$ cat config.mk
export PLATFORM = ihp-sg13g2
export DESIGN_NAME = cdr_pi_ctrl
export DESIGN_NICKNAME = d
export VERILOG_FILES = /design/src/rtl/cdr_pi_ctrl.sv
export SDC_FILE = /design/constraint.sdc
export NUM_CORES = 1
export LEC_CHECK = 0
export BUFFER_PORTS_ARGS = -buffer_cell sg13g2_buf_4
export CAP_MARGIN = 20
export CELL_PAD_IN_SITES_DETAIL_PLACEMENT = 0
export CELL_PAD_IN_SITES_GLOBAL_PLACEMENT = 1
export CORE_ASPECT_RATIO = 0.9
export CORE_MARGIN = 24
export CORE_UTILIZATION = 49
export CTS_BUF_LIST = sg13g2_buf_8
export DETAILED_ROUTE_END_ITERATION = 8
export PLACE_DENSITY = 0.8
export SLEW_MARGIN = 30
export SYNTH_ARGS = -nofsm -noshare
export SYNTH_HDL_FRONTEND = slang
export SYNTH_SLANG_ARGS = --single-unit
$ cat constraint.sdc
create_clock -name clk -period 1.4 [get_ports clk]
set_clock_uncertainty 0.2 [all_clocks]
set_input_delay 0.14 -clock clk [delete_from_list [all_inputs] [get_ports clk]]
set_output_delay 0.14 -clock clk [all_outputs]
set_load 0.005 [all_outputs]
$ cat src/rtl/cdr_pi_ctrl.sv
// CDR loop controller: early/late vote integrator, wrapping PI code stepper, lock FSM.
// Define CDR_PI_GRAY_OUT_EN to present pi_code as registered Gray code.
module cdr_pi_ctrl #(
  parameter int CODE_W       = 6,
  parameter int THRESH       = 8,
  parameter int ACQ_STEP     = 4,
  parameter int ACQ_CYCLES   = 256,
  parameter int LOCK_WIN     = 64,
  parameter int LOCK_MAX_UPD = 2,
  parameter int LOCK_CNT     = 4,
  parameter int UNLOCK_UPD   = 6
) (
  input  logic              clk,
  input  logic              rst,
  input  logic              en,
  input  logic              up,
  input  logic              dn,
  output logic [CODE_W-1:0] pi_code,
  output logic              pi_code_vld,
  output logic              locked,
  output logic              lol,
  output logic [1:0]        state
);

  localparam int IW = $clog2(THRESH) + 2;
  localparam int PW = $clog2(ACQ_CYCLES);
  localparam int WW = $clog2(LOCK_WIN);
  localparam int UW = $clog2(LOCK_WIN + 1);
  localparam int QW = $clog2(LOCK_CNT + 1);

  localparam logic signed [IW-1:0] THR_P = IW'(THRESH);
  localparam logic signed [IW-1:0] THR_N = -THR_P;
  localparam logic [UW-1:0] UMAX = '1;

  typedef enum logic [1:0] {
    S_IDLE  = 2'd0,
    S_ACQ   = 2'd1,
    S_TRACK = 2'd2,
    S_LOCK  = 2'd3
  } st_t;

  st_t st_q, st_d;

  logic signed [IW-1:0] integ_q, integ_d;
  logic signed [IW-1:0] vote, sum;
  logic [CODE_W-1:0]    code_q, code_d, stp_sz;
  logic [PW-1:0]        ph_q, ph_d;
  logic [WW-1:0]        win_q, win_d;
  logic [UW-1:0]        upd_q, upd_d, upd_tot;
  logic [QW-1:0]        qt_q, qt_d, qt_nx;
  logic                 step_up, step_dn, stepped;
  logic                 win_end, vld_d, lol_d;

  always_comb begin
    vote = '0;
    if (up && !dn) vote = IW'(1);
    else if (dn && !up) vote = -IW'(1);
  end

  assign sum     = integ_q + vote;
  assign step_up = sum >= THR_P;
  assign step_dn = sum <= THR_N;
  assign stepped = step_up || step_dn;
  assign stp_sz  = (st_q == S_ACQ) ? CODE_W'(ACQ_STEP) : CODE_W'(1);
  assign win_end = win_q == WW'(LOCK_WIN - 1);
  // The update landing on the last window cycle still counts.
  assign upd_tot = (upd_q == UMAX) ? upd_q : upd_q + UW'(stepped);

  always_comb begin
    st_d    = st_q;
    integ_d = integ_q;
    code_d  = code_q;
    ph_d    = ph_q;
    win_d   = win_q;
    upd_d   = upd_q;
    qt_d    = qt_q;
    qt_nx   = qt_q;
    vld_d   = 1'b0;
    lol_d   = 1'b0;
    if (!en) begin
      st_d    = S_IDLE;
      integ_d = '0;
      ph_d    = '0;
      win_d   = '0;
      upd_d   = '0;
      qt_d    = '0;
    end else if (st_q == S_IDLE) begin
      st_d = S_ACQ;
      ph_d = '0;
    end else begin
      integ_d = stepped ? '0 : sum;
      vld_d   = stepped;
      if (step_up) code_d = code_q + stp_sz;
      else if (step_dn) code_d = code_q - stp_sz;
      case (st_q)
        S_ACQ: begin
          if (ph_q == PW'(ACQ_CYCLES - 1)) begin
            st_d  = S_TRACK;
            win_d = '0;
            upd_d = '0;
            qt_d  = '0;
          end else begin
            ph_d = ph_q + 1'b1;
          end
        end
        default: begin
          if (win_end) begin
            win_d = '0;
            upd_d = '0;
            if (st_q == S_TRACK) begin
              qt_nx = (upd_tot <= UW'(LOCK_MAX_UPD)) ? qt_q + 1'b1 : '0;
              qt_d  = qt_nx;
              if (qt_nx == QW'(LOCK_CNT)) st_d = S_LOCK;
            end else if (upd_tot > UW'(UNLOCK_UPD)) begin
              st_d    = S_ACQ;
              lol_d   = 1'b1;
              integ_d = '0;
              ph_d    = '0;
            end
          end else begin
            win_d = win_q + 1'b1;
            upd_d = upd_tot;
          end
        end
      endcase
    end
  end

  always_ff @(posedge clk or posedge rst) begin
    if (rst) begin
      st_q        <= S_IDLE;
      integ_q     <= '0;
      code_q      <= '0;
      ph_q        <= '0;
      win_q       <= '0;
      upd_q       <= '0;
      qt_q        <= '0;
      pi_code     <= '0;
      pi_code_vld <= 1'b0;
      locked      <= 1'b0;
      lol         <= 1'b0;
    end else begin
      st_q        <= st_d;
      integ_q     <= integ_d;
      code_q      <= code_d;
      ph_q        <= ph_d;
      win_q       <= win_d;
      upd_q       <= upd_d;
      qt_q        <= qt_d;
`ifdef CDR_PI_GRAY_OUT_EN
      pi_code     <= code_d ^ (code_d >> 1);
`else
      pi_code     <= code_d;
`endif
      pi_code_vld <= vld_d;
      locked      <= (st_d == S_LOCK);
      lol         <= lol_d;
    end
  end

  assign state = st_q;

endmodule

$ cat ihp-sg13g2_excerpts/config.mk
# Excerpt of ihp-sg13g2/config.mk
# The design's config.mk overrides what is set with ?=.
export DONT_USE_CELLS += \
sg13g2_lgcp_1 \
sg13g2_sighold \
sg13g2_slgcp_1 \
sg13g2_dfrbp_2
export MIN_ROUTING_LAYER    ?= Metal2
export MAX_ROUTING_LAYER    ?= Metal5
$ cat ihp-sg13g2_excerpts/tech.lef
# Excerpt of ihp-sg13g2/lef/sg13g2_tech.lef
LAYER Metal1
  TYPE ROUTING ;
  DIRECTION HORIZONTAL ;
  PITCH 0.42 ;
  WIDTH 0.16 ;
END Metal1
LAYER Metal2
  TYPE ROUTING ;
  DIRECTION VERTICAL ;
  PITCH 0.48 ;
  WIDTH 0.20 ;
END Metal2
LAYER Metal3
  TYPE ROUTING ;
  DIRECTION HORIZONTAL ;
  PITCH 0.42 ;
  WIDTH 0.20 ;
END Metal3
LAYER Metal4
  TYPE ROUTING ;
  DIRECTION VERTICAL ;
  PITCH 0.48 ;
  WIDTH 0.20 ;
END Metal4
LAYER Metal5
  TYPE ROUTING ;
  DIRECTION HORIZONTAL ;
  PITCH 0.42 ;
  WIDTH 0.20 ;
END Metal5
# Excerpt of ihp-sg13g2/lef/sg13g2_stdcell.lef
SITE CoreSite
  CLASS CORE ;
  SIZE 0.48 BY 3.78 ;
END CoreSite
$ cat ihp-sg13g2_excerpts/setRC.tcl
# Excerpt of ihp-sg13g2/setRC.tcl
# kohm/um and pF/um, for estimates until the routed wires are extracted.
set_layer_rc -layer Metal2 -resistance 2.53519E-03 -capacitance 1.69121E-04
set_layer_rc -layer Metal3 -resistance 1.54329E-03 -capacitance 1.82832E-04
set_layer_rc -layer Metal4 -resistance 6.31424E-04 -capacitance 1.66454E-04
set_layer_rc -layer Metal5 -resistance 6.84051E-04 -capacitance 8.57431E-05
set_wire_rc -signal -resistance 2.07259E-03 -capacitance 1.73072E-04
set_wire_rc -clock -resistance 2.48603E-03 -capacitance 1.44812E-04
$ cat ihp-sg13g2_excerpts/cells.lib
/* An excerpt, not the whole library; the values are those that the flow read. It holds, for a
   selection of cell families, the type with the most total area after synthesis of the first run.
   Some cells of the worst setup path after synthesis of the first run are included. Delay tables
   are given for some arcs of that path, cut to the rows and columns near its slews and loads. Of an
   arc's conditions, only those that set its delay on the path are kept. Everything else is left
   out. */
/* ihp-sg13g2/lib/sg13g2_stdcell_typ_1p20V_25C.lib */
library (sg13g2_stdcell_typ_1p20V_25C) {
  delay_model : table_lookup;
  capacitive_load_unit (1,pf);
  leakage_power_unit : "1pW";
  time_unit : "1ns";
  voltage_unit : "1V";
  nom_temperature : 25;
  nom_voltage : 1.2;
  operating_conditions (sg13g2_stdcell_typ_1p20V_25C) {
    process : 1;
    temperature : 25;
    voltage : 1.2;
  }
  lu_table_template (TIMING_DELAY_7x7ds1) {
    variable_1 : input_net_transition;
    variable_2 : total_output_net_capacitance;
  }
  cell (sg13g2_a21oi_2) {
    area : 14.5152;
    pin (Y) {
      direction : "output";
      function : "!((A1*A2)+B1)";
      timing () {
        related_pin : "A2";
        timing_sense : negative_unate;
        timing_type : combinational;
        cell_fall (TIMING_DELAY_7x7ds1) {
          index_1 ("0.0186, 0.0966");
          index_2 ("0.001, 0.0468");
          values ( \
            "0.0407251, 0.137925", \
            "0.0687005, 0.175312" \
          );
        }
      }
    }
    pin (A1) {
      direction : "input";
      capacitance : 0.00581304;
    }
    pin (A2) {
      direction : "input";
      capacitance : 0.00608028;
    }
    pin (B1) {
      direction : "input";
      capacitance : 0.00564011;
    }
  }
  cell (sg13g2_and2_1) {
    area : 9.072;
    pin (X) {
      direction : "output";
      function : "(A*B)";
      timing () {
        related_pin : "B";
        timing_sense : positive_unate;
        timing_type : combinational;
        cell_rise (TIMING_DELAY_7x7ds1) {
          index_1 ("0.0966, 0.174");
          index_2 ("0.001, 0.0234");
          values ( \
            "0.101782, 0.171414", \
            "0.12286, 0.19369" \
          );
        }
      }
    }
    pin (A) {
      direction : "input";
      capacitance : 0.00254256;
    }
    pin (B) {
      direction : "input";
      capacitance : 0.00253612;
    }
  }
  cell (sg13g2_buf_2) {
    area : 9.072;
    pin (X) {
      direction : "output";
      function : "A";
      timing () {
        related_pin : "A";
        timing_sense : positive_unate;
        timing_type : combinational;
        cell_rise (TIMING_DELAY_7x7ds1) {
          index_1 ("0.0186, 0.0966");
          index_2 ("0.001, 0.0468");
          values ( \
            "0.0560683, 0.126202", \
            "0.0935084, 0.164723" \
          );
        }
      }
    }
    pin (A) {
      direction : "input";
      capacitance : 0.00261926;
    }
  }
  cell (sg13g2_dfrbpq_1) {
    area : 48.9888;
    cell_leakage_power : 510.516;
    pin (Q) {
      direction : "output";
      function : "IQ";
      timing () {
        related_pin : "CLK";
        timing_sense : non_unate;
        timing_type : rising_edge;
        cell_fall (TIMING_DELAY_7x7ds1) {
          index_1 ("0.0186, 0.0966");
          index_2 ("0.001, 0.0234, 0.039");
          values ( \
            "0.154285, 0.209118, 0.243731", \
            "0.191894, 0.246853, 0.281603" \
          );
        }
      }
    }
    pin (CLK) {
      direction : "input";
      capacitance : 0.00276968;
    }
    pin (D) {
      direction : "input";
      capacitance : 0.00141962;
    }
    pin (RESET_B) {
      direction : "input";
      capacitance : 0.00508666;
    }
    ff (IQ,IQN) {
      clear : "RESET_B'";
      clocked_on : "CLK";
      next_state : "D";
    }
  }
  cell (sg13g2_nor2_1) {
    area : 7.2576;
    cell_leakage_power : 82.9235;
    pin (Y) {
      direction : "output";
      function : "!(A+B)";
      timing () {
        related_pin : "A";
        timing_sense : negative_unate;
        timing_type : combinational;
        cell_rise (TIMING_DELAY_7x7ds1) {
          index_1 ("0.0186, 0.0966");
          index_2 ("0.001, 0.0234");
          values ( \
            "0.0419479, 0.172917", \
            "0.0656106, 0.20404" \
          );
        }
      }
    }
    pin (A) {
      direction : "input";
      capacitance : 0.00304068;
    }
    pin (B) {
      direction : "input";
      capacitance : 0.00291906;
    }
  }
  cell (sg13g2_o21ai_1) {
    area : 9.072;
    cell_leakage_power : 126.64;
    pin (Y) {
      direction : "output";
      function : "!((A1+A2)*B1)";
    }
    pin (A1) {
      direction : "input";
      capacitance : 0.00337155;
    }
    pin (A2) {
      direction : "input";
      capacitance : 0.0033406;
    }
    pin (B1) {
      direction : "input";
      capacitance : 0.00320963;
    }
  }
  cell (sg13g2_xor2_1) {
    area : 14.5152;
    pin (X) {
      direction : "output";
      function : "(A^B)";
      timing () {
        related_pin : "B";
        timing_sense : positive_unate;
        timing_type : combinational;
        when : "!A";
        cell_rise (TIMING_DELAY_7x7ds1) {
          index_1 ("0.0966, 0.174, 0.3294");
          index_2 ("0.001, 0.0234, 0.039");
          values ( \
            "0.106176, 0.236836, 0.326459", \
            "0.127468, 0.258204, 0.347816", \
            "0.158904, 0.289961, 0.379787" \
          );
        }
      }
    }
    pin (A) {
      direction : "input";
      capacitance : 0.00574527;
    }
    pin (B) {
      direction : "input";
      capacitance : 0.00513561;
    }
  }
}
# Yosys cells after proc, flatten, opt, wreduce, memory -nomap -nowiden
# Index checks and enable logic that the tools add are counted.
# W data, S select, Z words.
[word_totals]
latchBits = 0
mem_count = 0
ram_bits = 0
reg_bits = 40
wordCells = 101
output_inout_bits = 11
mem_bits_ro = 0
[op_classes]
mux = 53
order_cmp = 4
add_sub_neg = 7
shifts = 0
bitwise_logic = 1
n_eq_ne = 15
multipliers = 0
div = 0
n_reduce_logical = 11
[ops]
columns = ["cell", "count"]
rows = [
  ["$mux W8", 7],
  ["$mux W5", 9],
  ["$mux W6", 7],
  ["$mux W7", 6],
  ["$mux W3", 8],
  ["$mux W2", 8],
  ["$add A8 B1 Y8 const B", 1],
  ["$eq A8 B8 Y1 const B", 1],
  ["$mux W1", 8],
  ["$ne A4 B1 Y1 const B", 2],
  ["$ne A4 B4 Y1 const B", 2],
  ["$reduce_and A4 Y1", 2],
  ["$add A7 B1 Y7", 1],
  ["$eq A7 B7 Y1 const B", 1],
  ["$gt A7 B3 Y1 const B", 1],
  ["$le A7 B2 Y1 const B", 1],
  ["$add A6 B1 Y6 const B", 1],
  ["$add A6 B3 Y6", 1],
  ["$eq A6 B6 Y1 const B", 1],
  ["$ne A3 B1 Y1 const B", 2],
  ["$sub A6 B3 Y6", 1],
  ["$add A5 B5 Y5", 1],
  ["$ge A5 B5 Y1 const B", 1],
  ["$le A5 B4 Y1 const B", 1],
  ["other kinds (14)", 17],
]

# Depth between registers and ports, before layout
# Gate-level depths: netlist of the first run.
[logic_depth]
depth_word = 19
mapped_depth = 7

# Worst setup path before layout of the first run
# OpenSTA, ideal clock, no wires.
[synth_path]
path_kind = "reg2reg"
startpoint = "reg integ_q[1]"
endpoint = "reg code_q[2]"
stages_incl_launch_ff = 7
path_slack_ns = 0.096
setup_time_ns = 0.124
synth_period_minus_slack_ns = 1.304
arrival_ns = 0.979
cell_sequence = "dfrbpq_1 nor2_1 and2_1 buf_2 a21oi_2 nor4_1 xor2_1"
[synth_between]
elab_chain_cells = 4
word_cells_on_any_way = 6
cone_classes = "add/sub: 1; order compare: 2; mux: 1; reduce/logical: 2"
[synth_rtl]
columns = ["item", "line", "source"]
rows = [
  ["from (decl)", "44", "logic signed [IW-1:0] integ_q, integ_d;"],
  ["from (signal assigned)", "144", "integ_q <= integ_d;"],
  ["$add A5 B5 Y5 (*)", "60", "assign sum = integ_q + vote;"],
  ["$ge A5 B5 Y1 / $le A5 B4 Y1 (equally long branches)", "61, 62", ""],
  ["$reduce_bool A2 Y1 (no source line)", "--", ""],
  ["$reduce_and A3 Y1 (no source line)", "--", ""],
  ["to (signal assigned)", "145", "code_q <= code_d;"],
  ["to (decl)", "46", "logic [CODE_W-1:0] code_q, code_d, stp_sz;"],
]
# Mark *: on every way between the ends. The rest lies on a longest branch, timed or not.
# A chain may end at the register's enable or synchronous reset.

# Final worst setup path of the first run
[layout_path]
startpoint = "reg upd_q[1]"
endpoint = "reg qt_q[2]"
[layout_between]
elab_chain_cells = 9
word_cells_on_any_way = 10
cone_classes = "add/sub: 1; order compare: 1; eq/ne: 1; mux: 7"
[layout_rtl]
columns = ["item", "line", "source"]
rows = [
  ["from (decl)", "49", "logic [UW-1:0] upd_q, upd_d, upd_tot;"],
  ["from (signal assigned)", "148", "upd_q <= upd_d;"],
  ["$add A7 B1 Y7 / $eq A7 B7 Y1 (equally long branches)", "67", "assign upd_tot = (upd_q == UMAX) ? upd_q : upd_q + UW'(stepped);"],
  ["$mux W7 (*)", "67", ""],
  ["$le A7 B2 Y1 (*)", "111", "qt_nx = (upd_tot <= UW'(LOCK_MAX_UPD)) ? qt_q + 1'b1 : '0;"],
  ["$mux W3 (*)", "111", ""],
  ["$mux W3 (*)", "110", "if (st_q == S_TRACK) begin"],
  ["$mux W3 (*)", "107", "if (win_end) begin"],
  ["$mux W3 (*)", "95", "case (st_q)"],
  ["$mux W3 (*)", "87", "end else if (st_q == S_IDLE) begin"],
  ["$mux W3 (*)", "80", "if (!en) begin"],
  ["to (signal assigned)", "149", "qt_q <= qt_d;"],
  ["to (decl)", "50", "logic [QW-1:0] qt_q, qt_d, qt_nx;"],
]
# Mark *: on every way between the ends. The rest lies on a longest branch, timed or not. The select of a mux whose other input is x is not followed.

# The excerpt's cells in the synthesized netlist of the first run
[synth_cells_by_type]
columns = ["cell", "count", "area_um2"]
rows = [
  ["dfrbpq_1", 39, 1910.6],
  ["o21ai_1", 27, 244.9],
  ["nor2_1", 31, 225.0],
  ["and2_1", 10, 90.7],
  ["xor2_1", 6, 87.1],
  ["buf_2", 5, 45.4],
  ["a21oi_2", 1, 14.5],
  ["types not in the excerpt (25)", 187, 1808.5],
  ["total", 306, 4426.7],
]

# Slew, load and delay along the worst setup path after synthesis of the first run
# OpenSTA, ideal clock, no wires.
[synth_launch]
path_kind = "reg2reg"
launch_clk_at_ns = 0.0000
[synth_path_arcs]
columns = ["cell", "pins", "edges", "in_slew_ns", "fanout", "output_load_pF", "cell_delay_ns"]
rows = [
  ["dfrbpq_1", "CLK to Q", "rise to fall", 0.0000, 6, 0.0196, 0.1907],
  ["nor2_1", "A to Y", "fall to rise", 0.0677, 5, 0.0139, 0.1348],
  ["and2_1", "B to X", "rise to rise", 0.1336, 1, 0.0027, 0.1171],
  ["buf_2", "A to X", "rise to rise", 0.0279, 8, 0.0276, 0.1014],
  ["a21oi_2", "A2 to Y", "rise to fall", 0.0670, 10, 0.0298, 0.1228],
  ["nor4_1", "B to Y", "fall to rise", 0.1059, 1, 0.0052, 0.1886],
  ["xor2_1", "B to X", "rise to rise", 0.1528, 1, 0.0014, 0.1240],
]
[synth_capture]
arrival_ns = 0.9795
required_ns = 1.0755
path_slack_ns = 0.0960

==> flow_results.org, run 1 <==
** Worst setup path
- The number of buffers and inverters on the critical path is 2.
- Chain of cells forming the critical path :: buf_1 -> and3_1 -> a221oi_1 -> buf_2 -> nand3b_1 -> o21ai_1
- STA classifies the critical path endpoint as a flop.
- At the worst endpoint, the arrival time is 1.21 ns.
- For this run, the slowest stage of the critical path takes 0.21 ns.
- Crit path max-delay cell type :: dfrbpq_1
- At the worst endpoint, the required time is 1.24 ns.
- Critical path fanouts, max :: 6
- Broken down by cell family, the worst path's largest delay share belongs to compound AO/OA/AOI/OAI gates.
- STA classifies the critical path startpoint as a flop.
- Critical path start-end classification :: flop to flop

** Yosys
- Counting every instance in the synthesized netlist gives 306.
- The synthesized netlist devotes 30.58% of its cell area to simple gates.
- Combinational family with the most area after synthesis :: simple AND/OR/NAND/NOR gates
- In this run the mean area of a mapped cell was 14.47 sq um.
- XOR/XNOR share of the synthesized area :: 3.279%
- For this run, the number of Yosys warnings is 1.
- Area share of the leading cell type in the synthesized netlist :: 43.16%
- Area fraction in compound gates after synthesis :: 16.67%
- Multiplexer cells account for 0.8607% of the synthesized area.
- Most area-hungry cell type in the Yosys netlist :: dfrbpq_1
- The share of the Yosys chip area taken by registers is 43.16%.
- In this run, distinct cell masters in the synthesized netlist total 32.
- Area of the mapped netlist :: 0.004427 sq mm
- The number of nets handed over by synthesis was 311.
- After synthesis, the cell types taking the most area are dfrbpq_1, o21ai_1, nor2_1.
- Counting flops and latches in the post-synthesis netlist gives 39.

** Floorplan
- Once the floorplan was initialized, standard cells occupied 51.00% of the core.
- After floorplanning, the core was sized to cover 0.008680 sq mm.
- 16 I/O pins were placed.
- Height of the die :: 138.2 microns
- The die covers 0.02048 sq mm.
- Chip width :: 148.2 microns
- Core Rows :: 23
- Tap cell instance count :: 0

** Placement
- Total placed cells including tap cells :: 377
- In this run the tool buffered the top-level ports with 15 buffer cells.
- At the end of routability-driven placement, the weighted congestion stood at 0.4950.
- The HPWL after detailed placement is 6761 microns.

** Layout
- From synthesis to final layout, the design area changed by 24.59%.
- The number of antenna diodes in the final layout is 0.
- The library cell used most frequently in the layout, excluding fill and tap cells, is buf_1.
- The post-route netlist has 17.25% of its cells at a drive strength greater than 1.
- After the last flow step, the layout net total stands at 406.
- In the layout the commonest cells are buf_1, nor2_1, nand2_1, dfrbpq_1, o21ai_1.
- The count of cells in the finished layout, fillers not included, comes to 400.

** Drt
- For this block, the routed nets add up to 8928 microns of wire.
- Dividing the detail-routed wire length by the instance count gives 22.32 microns.
- For this run, the detailed router's first-pass iteration total came to 4.
- After detailed routing, the number of remaining DRC violations is 0.
- Via total after detailed routing :: 2536
- Antenna Violating Nets Remaining :: 0
- For this block, the initial DRC count from the detailed router was 193.
- Dividing the detail-routed via count by the number of cells gives 6.340.

** CTS
- After clock tree synthesis, the clock-pin slew on the worst setup and hold paths is 0.03 ns.
- CTS Buf Count :: 9
- TritonCTS built the clock tree.
- The clock reaches the later pin of the worst-skew pair after 0.18 ns.
- Clk Tree Root Cell :: buf_8
- The clock net in this run drives a total of 39 sinks.
- Count of hold-fix buffers inserted at cts :: 0
- Buffer levels on the longest clock path :: 2
- CTS H-tree depth :: 3

** Pwr
- Worst vdd rail ir drop :: 4.338 mV
- Total power for the finished layout comes to 2.869 mW.
- Power Dens Cells :: 520.2 mW/mm^2
- The analysis attributes to cell leakage a power of 228.2 nW.

** STA
- Post-route fraction of the period consumed by the critical path :: 98.35%
- Worst relative slew slack :: 86.37%
- The max-fanout violation count is 0.
- Setup violations remaining at the end of the flow were counted as 0.
- Number of hold-slack violations in the final timing report :: 0
- Unrepaired setup endpoints after global routing :: true
- Clock period minus final worst setup slack :: 1.377 ns
- F_max :: 726.3 MHz
- Number of max-slew violations in the final report :: 0
- Measured slew at the worst slew-check pin :: 0.3418 ns

** GRT
- The number of global-route vias before repair was 2484.
- Antenna violations before repair :: 0
- For this run the aggregate overflow at the end of global routing stands at 0.
- Entering global routing, the biggest net connects 9 pins.
- First-pass GRT wire length :: 14380 microns
- Total routing resource utilization after global routing :: 6.089%

** Hold path
- The path class of the tightest hold or removal check is input pin to flop.

** Outcome
- Run status :: finished, final reports clean

** Flow run
- # Max-Cap Violations :: 0
-- cells by family after synthesis --
group	after synthesis
and+or+nand+nor	150
AOI/OAI and AO/OA	72
muxes	2
buffers and inverters	33
xor gates and xnor gates	10
DFF	39
-- cells in the mapped netlist (all sizes together) --
master and n:
nor2b 7, nand3b 4, nand2b 6, nor3 13, a21oi 21, nand4 11
xor2 6, buf 12, dfrbpq 39, and4 4, nand2 30, or4 1
nand3 17, or3 1, or2 3, and3 7, a21o 6, a221oi 7
and2 10, xnor2 4, nor4 5, nor2 31, o21ai 27, mux2 2
inv 21, a22oi 11
-- power breakdown --
| group | switching, mW | total, mW | internal, mW |
|---|---|---|---|
| logic | 0.206 | 0.406 | 0.201 |
| registers | 0.0630 | 1.70 | 1.64 |
| clock network | 0.291 | 0.764 | 0.473 |
-- stage by stage --
| stage | setup WS (ns) | hold WS [ns] | cell area (sq um) | util [%] | TNS [ns] |
|---|---|---|---|---|---|
| floorplan | 0.09604 | 0.06355 | 4427 | - | 0 |
| global placement | 0.003663 | 0.06785 | 5057 | 58.26 | 0 |
| detailed placement | -0.05439 | 0.07036 | 5057 | 58.26 | -0.1401 |
| CTS | 0.001500 | 0.04631 | 5285 | 60.89 | 0 |
| global route | -0.05572 | 0.06784 | 5516 | 63.55 | -0.6363 |
| finish | 0.02307 | 0.05575 | 5516 | 63.55 | 0 |
-- layout make-up --
type / instances / area (sq um)
Fill cell: 462 / 3164
Multi-Input combinational cell: 234 / 2370
Sequential cell: 39 / 1929
Timing Repair Buffer: 96 / 885.4
Clock buffer: 9 / 212.3
Inverter: 21 / 114.3
Clock inverter: 1 / 5.443
-- timing repair --
item	CTS	global route
pin swaps	0	23
setup buffers	0	13
endpoints found under the setup margin	2	32
hold endpoints to repair	0	0
resized for setup	1	32
-- flip-flops by register name, summed over array words and instances, names as in the netlist --
signal       cells
state            2
win_q            6
qt_q             3
integ_q          4
upd_q            7
locked           1
pi_code_vld      1
code_q           6
ph_q             8
lol              1
-- worst min-delay path: cells and delay by family --
kind | cells | cell delay (ns)
AOI/OAI and AO/OA | 2 | 0.10
buffers and inverters | 1 | 0.08
and+or+nand+nor | 2 | 0.08
-- worst paths after layout --
path / startpoint / to / slack (ns) / depth (start not counted)
hold reg to reg: code_q[5] / code_q[5] / 0.08 / 1
setup reg to reg: upd_q[1] / qt_q[2] / 0.02 / 6
min in group asynchronous: rst / win_q[4] / 0.12 / 2
setup / recovery: upd_q[1] / qt_q[2] / 0.02 / 6
hold / removal: en / qt_q[1] / 0.06 / 5
max in group asynchronous: rst / code_q[3] / 0.60 / 3
-- layer usage --
| metal | wire (microns) | vias to the layer above | track usage, % |
|---|---|---|---|
| Metal1 | - | 1307 | - |
| Metal2 | 4466 | 1170 | 14.42 |
| Metal5 | 0 | - | 0 |
| Metal3 | 4165 | 59 | 10.33 |
| Metal4 | 296 | 0 | 0 |
(Power assumes the default switching activity.)
==> run 2: changes to the inputs <==
--- a/config.mk
+++ b/config.mk
@@ -15,6 +15,7 @@
 export CTS_BUF_LIST = sg13g2_buf_8
 export DETAILED_ROUTE_END_ITERATION = 8
 export PLACE_DENSITY = 0.8
+export RECOVER_POWER = 25
 export SLEW_MARGIN = 30
 export SYNTH_ARGS = -nofsm -noshare
 export SYNTH_HDL_FRONTEND = slang
==> flow_results.org, run 2 (synthesized netlist as in run 1, its figures left out) <==
** Outcome
- Run status :: finished, final reports clean

** STA
- Static timing analysis puts the maximum clock frequency at 728.5 MHz.
- The max-slew violation count is 0.
- For the final routed database, the setup TNS stands at 0 ns.
- Worst relative slew slack :: 86.37%
- The worst path needs 1.373 ns of the cycle, external delays included.
- Setup repair after global routing could not meet its margin everywhere.
- Pins over their fanout limit :: 0
- Hold Worst Slack :: 0.05643 ns
- Number of hold-slack violations in the final timing report :: 0
- Final setup violation count :: 0
- Setup slack on the critical path of the routed design comes to 0.02737 ns.
- After layout, the worst path uses 98.04% of the clock period.
- Measured slew at the worst slew-check pin :: 0.3418 ns

** Drt
- After detailed routing, the number of remaining DRC violations is 0.
- Metal4 wire length :: 288 microns
- Initial DRC count :: 183
- Number of iterations in the first detailed-routing pass :: 4
- Antenna Violating Nets Remaining :: 0
- The detailed router put a total of 4451 microns of wire on Metal2.
- Via total after detailed routing :: 2554
- Routed wire per std cell :: 22.33 microns
- Routed signal wires occupy layers up through Metal4.
- Total wire length :: 8932 microns
- Dividing the detail-routed via count by the number of cells gives 6.385.
- Sum of Metal3 wire segment lengths after detailed routing :: 4192 microns

** CTS
- Clock latency at the later pin of the worst-skew pair :: 0.18 ns
- Clk Tree Root Cell :: buf_8
- TritonCTS built the clock tree.
- CTS H-tree depth :: 3
- The clock passes through at most 2 buffers.
- CTS Buf Count :: 9
- Clock-pin slew was measured on the worst setup and hold paths at 0.03 ns.
- Clock sink count :: 39

** Layout
- Multi-input logic area :: 0.002370 sq mm
- Largest registers ranked by flip-flop count :: ph_q (8), upd_q (7)
- Number of flip-flops under the largest register name :: 8
- Ratio of cells with drive above 1 in the final layout :: 16.75%
- The layout has 463 filler cells.
- Commonest cells after routing, fill and taps aside :: buf_1, nor2_1, nand2_1, dfrbpq_1, o21ai_1
- Registers take 0.001929 sq mm.
- After the last flow step, the layout net total stands at 406.
- Antenna cell count :: 0
- Final Core Density :: 63.52%
- Layout Cells excl Fill :: 400
- ph_q holds more flip-flops than any other register.
- Leaving out fill and tap cells, the most frequent cell in the layout is buf_1.
- Cell area after layout :: 0.005514 sq mm
- Synth-to-layout area growth :: 24.55%

** Worst setup path
- Req. time, crit path :: 1.26 ns
- Critical path fanouts, max :: 5
- Largest stage delay on the critical path :: 0.23 ns
- The number of buffers and inverters on the critical path is 2.
- Endpoint class of the critical path :: flop
- Crit path max-delay cell type :: or4_1
- Walking the worst path, the cells encountered are nand3_1 -> buf_4 -> or4_1 -> and2_2 -> buf_1 -> a21o_1 -> a21o_1.
- STA classifies the critical path startpoint as a flop.
- Data arrives at the worst endpoint at 1.24 ns.
- The setup path with the least slack is of type flop to flop.
- Gate family responsible for the most delay along the worst path :: simple AND/OR/NAND/NOR gates
- CP dominant cell by count :: a21o_1

** Pwr
- Tot Pwr :: 2.869 mW
- Dividing total power by cell area gives a power density of 520.4 mW/mm^2.
- The analysis attributes to cell leakage a power of 228.0 nW.
- Across the VDD grid, the largest voltage drop is 4.339 mV.

** GRT
- Global routing used 6.089% of the available tracks across all layers.
- Remaining global-route overflow :: 0
- Vias in the first global route :: 2484
- The first global-routing pass estimated 14380 microns of wire.
- Largest net degree at the start of global routing :: 9
- The number of antenna violations at the first check in global routing is 0.

** Placement
- Number of buffers added on ports :: 15
- Summing all placed instances gives a cell area of 0.005057 sq mm.
- Detailed-placement wirelength estimate :: 6761 microns
- Routability Congestion :: 0.4950
- Place WS :: -0.05439 ns
- After detailed placement, the design holds a cell count of 377.

** Floorplan
- 16 I/O pins were placed.
- The region available for standard cell placement spans 0.008680 sq mm.
- The initial utilization of the core area, before any placement, comes to 51.00%.
- DIE AREA :: 0.02048 sq mm
- Tap cell instance count :: 0
- Height of the die :: 138.2 microns
- Chip width :: 148.2 microns
- Core Rows :: 23

** Flow run
- # Max-Cap Violations :: 0

** Hold path
- The path class of the tightest hold or removal check is input pin to flop.
-- run 2: worst register-to-register path: cells and delay by family (launching register included) --
kind,cells,stage delay [ns]
AOI/OAI and AO/OA,2,0.21
buffers and inverters,2,0.19
DFF,1,0.18
and+or+nand+nor,3,0.49
-- run 2: final timing paths --
kind                                start    endpoint  slack, ns  depth (start not counted)
worst min-delay path                   en     qt_q[1]       0.06                          5
worst max-delay path              ph_q[2]    win_q[2]       0.03                          7
max in group asynchronous             rst  integ_q[1]       0.45                          3
min in group asynchronous             rst    win_q[4]       0.25                          2
worst min register to register  code_q[5]   code_q[5]       0.08                          1
worst max register to register    ph_q[2]    win_q[2]       0.03                          7
-- run 2: final cells by class --
| type | instances | area share [%] |
|---|---|---|
| repair buffers | 96 | 16.03 |
| flip-flops and latches | 39 | 34.98 |
| inverters | 21 | 2.073 |
| multi-input cells | 234 | 42.97 |
| clock inverters | 1 | 0.09872 |
| clock buffers | 9 | 3.850 |
-- run 2: power by group --
part           internal (mW)  switching (mW)
Clock                  0.473           0.292
Sequential              1.64          0.0630
Combinational          0.200           0.206
Total                   2.31           0.561
-- run 2: per-layer routing --
metal	GRT usage, %	vias to the layer above
Metal5	0	-
Metal1	-	1308
Metal2	14.42	1183
Metal4	0	0
Metal3	10.33	63
-- run 2: what timing repair did --
action                                  in CTS  in global routing
resized for setup                            1                 32
hold buffers                                 0                  0
gates cloned                                 0                  0
setup buffers                                0                 13
endpoints found under the hold margin        0                  0
pin swaps                                    0                 23
endpoints found under the setup margin       2                 32
==> run 3: changes to the inputs <==
--- a/config.mk
+++ b/config.mk
@@ -7,11 +7,9 @@
 export LEC_CHECK = 0
 export BUFFER_PORTS_ARGS = -buffer_cell sg13g2_buf_4
 export CAP_MARGIN = 20
-export CELL_PAD_IN_SITES_DETAIL_PLACEMENT = 0
-export CELL_PAD_IN_SITES_GLOBAL_PLACEMENT = 1
 export CORE_ASPECT_RATIO = 0.9
 export CORE_MARGIN = 24
-export CORE_UTILIZATION = 49
+export CORE_UTILIZATION = 62
 export CTS_BUF_LIST = sg13g2_buf_8
 export DETAILED_ROUTE_END_ITERATION = 8
 export PLACE_DENSITY = 0.8
==> flow_results.org, run 3 (synthesized netlist as in run 1, its figures left out) <==
** Layout
- Number of flip-flops under the largest register name :: 8
- Of the cells placed in the final design, the portion with a size suffix greater than 1 is 14.14%.
- After filler insertion, the fill cell instance count of the layout stands at 283.
- The number of antenna diodes in the final layout is 0.
- The library cell used most frequently in the layout, excluding fill and tap cells, is buf_1.
- Register name with the most flops :: ph_q
- The finished cells cover 0.005525 sq mm.
- Layout Cells excl Fill :: 403
- Multi-input logic area :: 0.002368 sq mm
- Synth-to-layout area growth :: 24.80%
- At the end of the flow, the number of nets in the layout was 409.
- Area of all sequential standard cells :: 0.001918 sq mm
- The largest registers in the layout are ph_q (8), upd_q (7).
- Commonest cells after routing, fill and taps aside :: buf_1, dfrbpq_1, nor2_1, nand2_1, o21ai_1

** CTS
- TritonCTS created 9 clock buffers.
- Clock tree from TritonCTS :: done
- CTS clock-pin slew for the worst setup and hold paths :: 0.03 ns
- Clock latency at the later pin of the worst-skew pair :: 0.17 ns
- CTS H-tree depth :: 3
- In this run the deepest clock path goes through 2 buffers.
- Clk Tree Root Cell :: buf_8
- Clock sink count :: 39

** Floorplan
- Area of the core :: 0.006713 sq mm
- The die covers 0.01757 sq mm.
- The initial utilization of the core area, before any placement, comes to 65.95%.
- I/O pin count :: 16
- Tap cell instance count :: 0
- The die is 137.1 microns wide.
- The floorplan step set the die height to 128.2 microns.
- The floorplan has 20 rows.

** Drt
- Antenna Violating Nets Remaining :: 0
- After detailed routing, the average wire length per cell comes to 23.47 microns.
- DRC violation count after routing :: 0
- Across all layers, the routed design uses 2630 vias.
- Routed vias/inst :: 6.526
- After detailed routing, the total wire length is 9460 microns.
- After the first detailed-routing iteration, the DRC count stood at 150.
- The pre-antenna-repair detailed-routing pass consisted of 4 iterations.

** Pwr
- Combinational logic is responsible for 14.7% of the overall power.
- Internal power comes to 2.310 mW.
- Relative contribution of the clock network to total power :: 26.4%
- Fraction of power consumed by sequential logic :: 58.9%
- Power Dens Cells :: 520.5 mW/mm^2
- Net switching fraction of the power :: 19.67%
- The analysis attributes to net switching a power of 565.7 uW.
- In this run the static leakage power is 108.1 nW.
- VDD sags by at most 6.614 mV.

** GRT
- The first global-routing pass estimated 14670 microns of wire.
- Antenna violations before repair :: 0
- Vias in the first global route :: 2521
- Total routing resource utilization after global routing :: 7.065%
- Remaining global-route overflow :: 0
- Largest net degree at the start of global routing :: 9

** Worst setup path
- Worst EP arrival :: 1.28 ns
- Number of cell instances on the worst register-to-register path :: 8
- Critical path fanouts, max :: 3
- Walking the worst path, the cells encountered are nand4_1 -> buf_2 -> nor4_2 -> nand2_1 -> o21ai_1 -> buf_2 -> buf_8 -> a21oi_2.
- Req. time, crit path :: 1.25 ns
- Crit path max-delay cell type :: dfrbpq_2
- Start of the worst register-to-register path :: win_q[5]
- Counting stages on the worst path, the most repeated cell is buf_2.
- Gate family responsible for the most delay along the worst path :: simple AND/OR/NAND/NOR gates
- By startpoint and endpoint, the worst setup path is classified as flop to flop.
- Critical path buffers and inverters :: 3
- The worst setup path is captured at a flop.
- Worst reg2reg path endpoint :: locked
- Largest stage delay on the critical path :: 0.19 ns
- Worst R2R Setup Slack :: -0.03 ns
- Critical Path Start Type :: flop

** Placement
- Number of buffers added on ports :: 15
- In this run the cell area measured after placement is 0.005100 sq mm.
- Counting tap cells, the placed design contains a total of 380 instances.
- Routability Congestion :: 0.4653
- Detailed-placement wirelength estimate :: 6876 microns
- Place WS :: -0.09045 ns

** STA
- At the pin with the least slew margin, the transition time is 0.3322 ns.
- Dividing the final minimum period by the clock period gives 101.9%.
- F_max :: 701.0 MHz
- Number of hold-slack violations in the final timing report :: 0
- Number of max-slew violations in the final report :: 0
- Subtracting the final worst setup slack from the clock period gives 1.427 ns.
- Setup violations remaining at the end of the flow were counted as 8.
- Pins over their fanout limit :: 0
- Worst relative slew slack :: 86.75%
- In the post-route analysis, the smallest setup slack over all paths is -0.02656 ns.
- Unrepaired setup endpoints after global routing :: true

** Hold path
- Number of stages on the worst hold path :: 3
- The worst hold path terminates at win_q[1].
- Path category of the worst min-delay check :: input pin to flop
- The startpoint identified for the worst hold timing path is en.

** Outcome
- Failing checks :: setup timing
- Run status :: finished, violations left

** Flow run
- The tool flagged a number of max-cap violations equal to 0.
## run 3: cell count changes in the layout (fill, tap and decap cells not counted), moves of 2 or more
cell,previous run,this run
buf_8,11,13
dfrbpq_2,10,4
buf_4,18,14
buf_1,66,72
dfrbpq_1,29,35
## run 3: worst max-delay path by stage
| stage | from | depth (start not counted) | to |
|---|---|---|---|
| after global routing | win_q[5] | 7 | qt_q[2] |
| final | win_q[5] | 8 | locked |
| after CTS | integ_q[1] | 6 | code_q[2] |
| after detailed placement | win_q[4] | 7 | ph_q[3] |
| after floorplan | integ_q[1] | 6 | code_q[2] |
| after global placement | win_q[4] | 7 | ph_q[2] |
## run 3: per-stage QoR
step	utilization, %	TNS [ns]	hold slack (ns)	power, mW
floorplan	-	0	0.06355	1.920
global placement	75.97	-0.3798	0.06892	2.084
detailed placement	75.97	-0.4888	0.07923	2.098
CTS	79.68	0	0.0004530	2.862
global route	82.30	-0.9388	0.04283	2.981
finish	82.30	-0.08173	0.05492	2.876
## run 3: per-layer routing
metal	vias up	wire length [microns]	global-route usage, %
Metal3	102	4106	11.13
Metal2	1219	4857	18.07
Metal1	1307	-	-
Metal4	2	493	0
Metal5	-	2	0
## run 3: tightest hold or removal path: cells and delay by family
family	cells	cell delay [ns]
buffers and inverters	2	0.19
and+or+nand+nor	1	0.06
## run 3: power by group through the flow
stage	Combinational [mW]	Sequential, mW	Clock (mW)
2_1_floorplan	0.227	1.69	0
3_3_place_gp	0.386	1.70	0
3_5_place_dp	0.398	1.70	0
4_1_cts	0.401	1.69	0.773
5_1_grt	0.465	1.70	0.815
6_report	0.424	1.69	0.758
## run 3: final cells by class
type	count	share of cell area, %
multi-input cells	234	42.86
flip-flops and latches	39	34.71
repair buffers	99	16.42
clock buffers	9	3.842
inverters	21	2.069
clock inverters	1	0.09852
## run 3: repair_timing
| action | in CTS | in global routing |
|---|---|---|
| pin swaps | 1 | 16 |
| resized for setup | 2 | 20 |
| endpoints found under the hold margin | 0 | 0 |
| setup buffers | 1 | 12 |
| hold buffers | 0 | 0 |
| endpoints found under the setup margin | 11 | 27 |
